File: config.mk
export PLATFORM = asap7
export DESIGN_NAME = clk_gate_ctrl
export DESIGN_NICKNAME = d
export VERILOG_FILES = /design/src/rtl/clk_gate_ctrl.sv
export SDC_FILE = /design/constraint.sdc
export NUM_CORES = 1
export LEC_CHECK = 0
export ABC_AREA = 0
export BUFFER_PORTS_ARGS = -buffer_cell BUFx2_ASAP7_75t_R
export CELL_PAD_IN_SITES_DETAIL_PLACEMENT = 0
export CELL_PAD_IN_SITES_GLOBAL_PLACEMENT = 1
export CORE_UTILIZATION = 25
export CORNER = WC
export CTS_CLUSTER_DIAMETER = 50
export DETAILED_ROUTE_END_ITERATION = 7
export PLACE_DENSITY_LB_ADDON = 0.1
export SYNTH_ARGS = -nofsm -noshare
export SYNTH_HDL_FRONTEND = slang
export SYNTH_SLANG_ARGS = --single-unit
File: constraint.sdc
# times in ps, capacitances in fF
create_clock -name CK -period 630 [get_ports CK]
set_input_delay 63 -clock CK [delete_from_list [all_inputs] [get_ports CK]]
set_output_delay 63 -clock CK [all_outputs]
set_load 3 [all_outputs]
File: src/rtl/clk_gate_ctrl.sv
// Per-domain clock-gating controller: gates idle domains, re-enables them on activity, reports ready.
// Optional per-domain gating-event counters are built when CLK_GATE_CTRL_STATS_EN is defined.
module clk_gate_ctrl #(
    parameter int N_DOM    = 4,
    parameter int IDLE_CNT = 8,
    parameter int WAKE_LAT = 2
) (
    input  logic                 CK,
    input  logic                 RST,
    input  logic                 SE,
    input  logic                 force_on,
    input  logic [N_DOM-1:0]     busy,
    input  logic [N_DOM-1:0]     wake_req,
    output logic [N_DOM-1:0]     en,
    output logic [N_DOM-1:0]     rdy,
    output logic [N_DOM-1:0]     gated,
    output logic [8*N_DOM-1:0]   gate_cnt
);

    localparam int IW = $clog2(IDLE_CNT + 1);

    typedef enum logic [1:0] {
        ST_RUN  = 2'd0,
        ST_OFF  = 2'd1,
        ST_WAKE = 2'd2
    } state_t;

    generate
        for (genvar gi = 0; gi < N_DOM; gi++) begin : g_dom
            state_t          state_reg;
            logic [IW-1:0]   idle_reg;
            logic [3:0]      wake_reg;
            logic            en_reg;
            logic            rdy_reg;
            logic            gated_reg;
            logic            trigger;
            logic            go_off;

            assign trigger = busy[gi] | wake_req[gi] | force_on;
            // The idle edge that would bring the count to IDLE_CNT is the gating edge.
            assign go_off  = (state_reg == ST_RUN) && !trigger &&
                             (idle_reg == IW'(IDLE_CNT - 1));

            always_ff @(posedge CK) begin
                if (RST) begin
                    state_reg <= ST_RUN;
                    idle_reg  <= '0;
                    wake_reg  <= '0;
                    en_reg    <= 1'b1;
                    rdy_reg   <= 1'b1;
                    gated_reg <= 1'b0;
                end else if (!SE) begin
                    case (state_reg)
                        ST_RUN: begin
                            if (trigger) begin
                                idle_reg <= '0;
                            end else if (go_off) begin
                                state_reg <= ST_OFF;
                                idle_reg  <= '0;
                                en_reg    <= 1'b0;
                                rdy_reg   <= 1'b0;
                                gated_reg <= 1'b1;
                            end else begin
                                idle_reg <= idle_reg + 1'b1;
                            end
                        end
                        ST_OFF: begin
                            if (trigger) begin
                                state_reg <= ST_WAKE;
                                wake_reg  <= 4'd1;
                                en_reg    <= 1'b1;
                                gated_reg <= 1'b0;
                            end
                        end
                        ST_WAKE: begin
                            // Activity inputs are ignored until the clock has settled.
                            if (wake_reg == 4'(WAKE_LAT)) begin
                                state_reg <= ST_RUN;
                                wake_reg  <= '0;
                                idle_reg  <= '0;
                                rdy_reg   <= 1'b1;
                            end else begin
                                wake_reg <= wake_reg + 4'd1;
                            end
                        end
                        default: begin
                            state_reg <= ST_RUN;
                            idle_reg  <= '0;
                            wake_reg  <= '0;
                            en_reg    <= 1'b1;
                            rdy_reg   <= 1'b1;
                            gated_reg <= 1'b0;
                        end
                    endcase
                end
            end

            assign en[gi]    = en_reg;
            assign rdy[gi]   = rdy_reg;
            assign gated[gi] = gated_reg;

`ifdef CLK_GATE_CTRL_STATS_EN
            logic [7:0] cnt_reg;

            always_ff @(posedge CK) begin
                if (RST) begin
                    cnt_reg <= '0;
                end else if (!SE && go_off && (cnt_reg != 8'hFF)) begin
                    cnt_reg <= cnt_reg + 8'd1;
                end
            end

            assign gate_cnt[8*gi +: 8] = cnt_reg;
`endif
        end
    endgenerate

`ifndef CLK_GATE_CTRL_STATS_EN
    assign gate_cnt = '0;
`endif

endmodule
==> impl_metrics.tcl <==
set metrics [dict create \
    status "finished clean" \
    area_growth_pct 4.11 \
    hold_buffers 0 \
    ys_async_sr_fraction_pct 0 \
    overflow 0 \
    ys_warn_count 1 \
    cp-start-kind "flop" \
    slew_headroom_pct 31.7 \
    power_density_nw_per_um2 2990 \
    portBuffers 23 \
    dp.cells 456 \
    tightest_slew_ps 219 \
    finalHoldViolations 0 \
    yosysTopAreaCell "DFFHQNx1" \
    final.fill_count 812 \
    wl_m3_um 373 \
    post-route-util_pct 26.3 \
    die_h_um 15.3 \
    critPathMaxStageDelay_ps 131 \
    yosysSeqAreaShare_pct 34.2 \
    synth_cell_types 34 \
    crit_slowest_cell "DFFHQNx1" \
    power_leakage_uw 0.508 \
    clock.fmax_ghz 2.54 \
    drc_errors 0 \
    cts_inserted_buffers 5 \
    cts_tree "done" \
    cts.repair.resized 0 \
    yosysTopAreaCellShare_pct 34.2 \
    drive_gt1_share_pct 25.1 \
    synth-seq-cells 52 \
    max_cap_viol_count 0 \
    grt_pass1_wl_mm 1.31 \
    grtUsageTotal_pct 4.49 \
    hold_path.class "in2reg" \
    antenna_cells 0 \
    dr.first_iter.drc_count 37 \
    place_ws_ps 170 \
    rsz0062_at_grt "false" \
    endpoint_kind "flop" \
    io_pins 56 \
    dieArea_sq_um 235 \
    fin_skew_ps 6.74 \
    core_area_sq_um 176 \
    cts.sinks 52 \
    drtPass1Iterations 3 \
    setup_ws_ps 236 \
    clk_path_buf_depth 2 \
    criticalPathCategory "reg2reg" \
    setup_viol 0 \
    cp_common_cell "AO21x1" \
    routed_wl_um 835 \
    synth_comb_area_leader "simple AND/OR/NAND/NOR gates" \
    m4_length_um 55 \
    grt_pass1_vias 2720 \
    synthSimpleGateAreaFrac_pct 25.6 \
    initial_core_util_pct 25.2 \
    synth_ff_type "DFFHQNx1" \
    grt_max_degree 27 \
    avgSynthCellArea_sq_um 0.120 \
    worstPathRequired_ps 703 \
    place_congestion 0.524 \
    timing.final.crit_period_ps 394 \
    post-route-period-util_pct 62.5 \
    synth.area.top_cells "DFFHQNx1 34%, BUFx2 10%, OA21x2 5.1%" \
    rows 49 \
    die_w_um 15.3 \
    synth_xor_area_share_pct 1.09 \
    wl_m2_um 365 \
    drv_slew 0 \
    cts_setup_buffers 0 \
    vias 2829 \
    worstPathArrival_ps 467 \
    vias_per_cell 6.10 \
    fin_cells 464 \
    clkLatencyLatePin_ps 88 \
    crit_chain "AO21x1 > AO21x1 > OR4x1 > XOR2x2 > AND2x2" \
    clk_transition_reported_paths_ps 45 \
    path_max_fanout 10 \
    wl_per_cell_um 1.80 \
    nets 377 \
    fin_tns_setup_ps 0 \
    syn_area_sq_um 44.3 \
    cts-root-buf "BUFx4" \
    whs_ps 49.6 \
    hpwl_um 609 \
    cts_max_level 2 \
    synth-compound-area-share_pct 23.4 \
    vdd_ir_drop_max_v 0.000730 \
    synth-adder-area-share_pct 0 \
    netlist_instances 368 \
    ant_nets 0 \
]
worst max-delay path: cells and delay by family (launching register included):
family / cells / cell delay, ps
AO/OA/AOI/OAI: 2 / 97
flip-flops: 1 / 131
AND/OR/NAND/NOR: 2 / 98
XOR/XNOR: 1 / 54
stage by stage:
stage / area, sq um / power [uW]
after detailed placement: 45.4 / 102
after CTS: 46.2 / 141
after global routing: 46.2 / 144
after global placement: 45.4 / 102
after floorplan: 45.7 / 103
final: 46.2 / 138
synth_stat cells (all sizes together) (9+ instances only):
library cell and number:
AND2 12, OR4 10, OR3 14, AOI211 10, NAND2 21, AND4 10
INV 45, DFFHQN 52, AND3 14, AOI21 9, OA21 22, AO21 15
BUF 66, NOR2 14
per-layer routing:
layer	global-route usage, %	share of wire [%]
M7	0	0
M6	0	0
M5	1.96	4.8
M4	1.69	6.6
M3	8.22	45
M2	10.2	44
kinds of logic after synthesis:
family,after synthesis
flops,52
xor+xnor,3
other cells,1
compound gates,85
buf+inv,111
simple gates,116
where the power goes:
group | switching (uW) | internal [uW] | leakage (uW)
sequential | 1.85 | 77.8 | 0.139
clock | 26.4 | 13.0 | 0.0114
combinational | 12.3 | 6.24 | 0.358
total | 40.6 | 97.0 | 0.508
worst paths after layout:
kind                              start  slack [ps]  cells past startpoint                   end
setup reg to reg  g_dom[1].state_reg[1]         236                      5  g_dom[1].wake_reg[3]
setup / recovery  g_dom[1].state_reg[1]         236                      5  g_dom[1].wake_reg[3]
hold reg to reg         g_dom[3].en_reg          77                      1       g_dom[3].en_reg
hold / removal                       SE          50                      3  g_dom[1].wake_reg[1]
layout make-up:
cell class / count / area, sq um / area share [%]
Sequential cell: 52 / 15.2 / 32.8
Tie cell: 32 / 1.40 / 3.03
Inverter: 45 / 1.98 / 4.30
Clock inverter: 3 / 0.219 / 0.474
Tap cell: 98 / 2.86 / 6.19
Timing Repair Buffer: 25 / 1.82 / 3.95
Clock buffer: 5 / 0.510 / 1.11
Multi-Input combinational cell: 204 / 22.2 / 48.1
layout by cell type, fill, tap and decap left out, drive strengths merged, types with 2 or more instances in the layout:
cell	count
OA211	8
AO221	5
AND3	14
XOR2	3
AO21	15
NAND2	21
OR3	14
AO32	2
NOR2	14
OR5	4
OA21	22
OR2	8
AO31	2
AOI211	10
AND2	12
DFFHQN	52
BUF	30
AOI21	9
OR4	10
NOR3	8
AND4	10
INV	48
TIELO	32
OAI21	8
(Power assumes the default switching activity.)
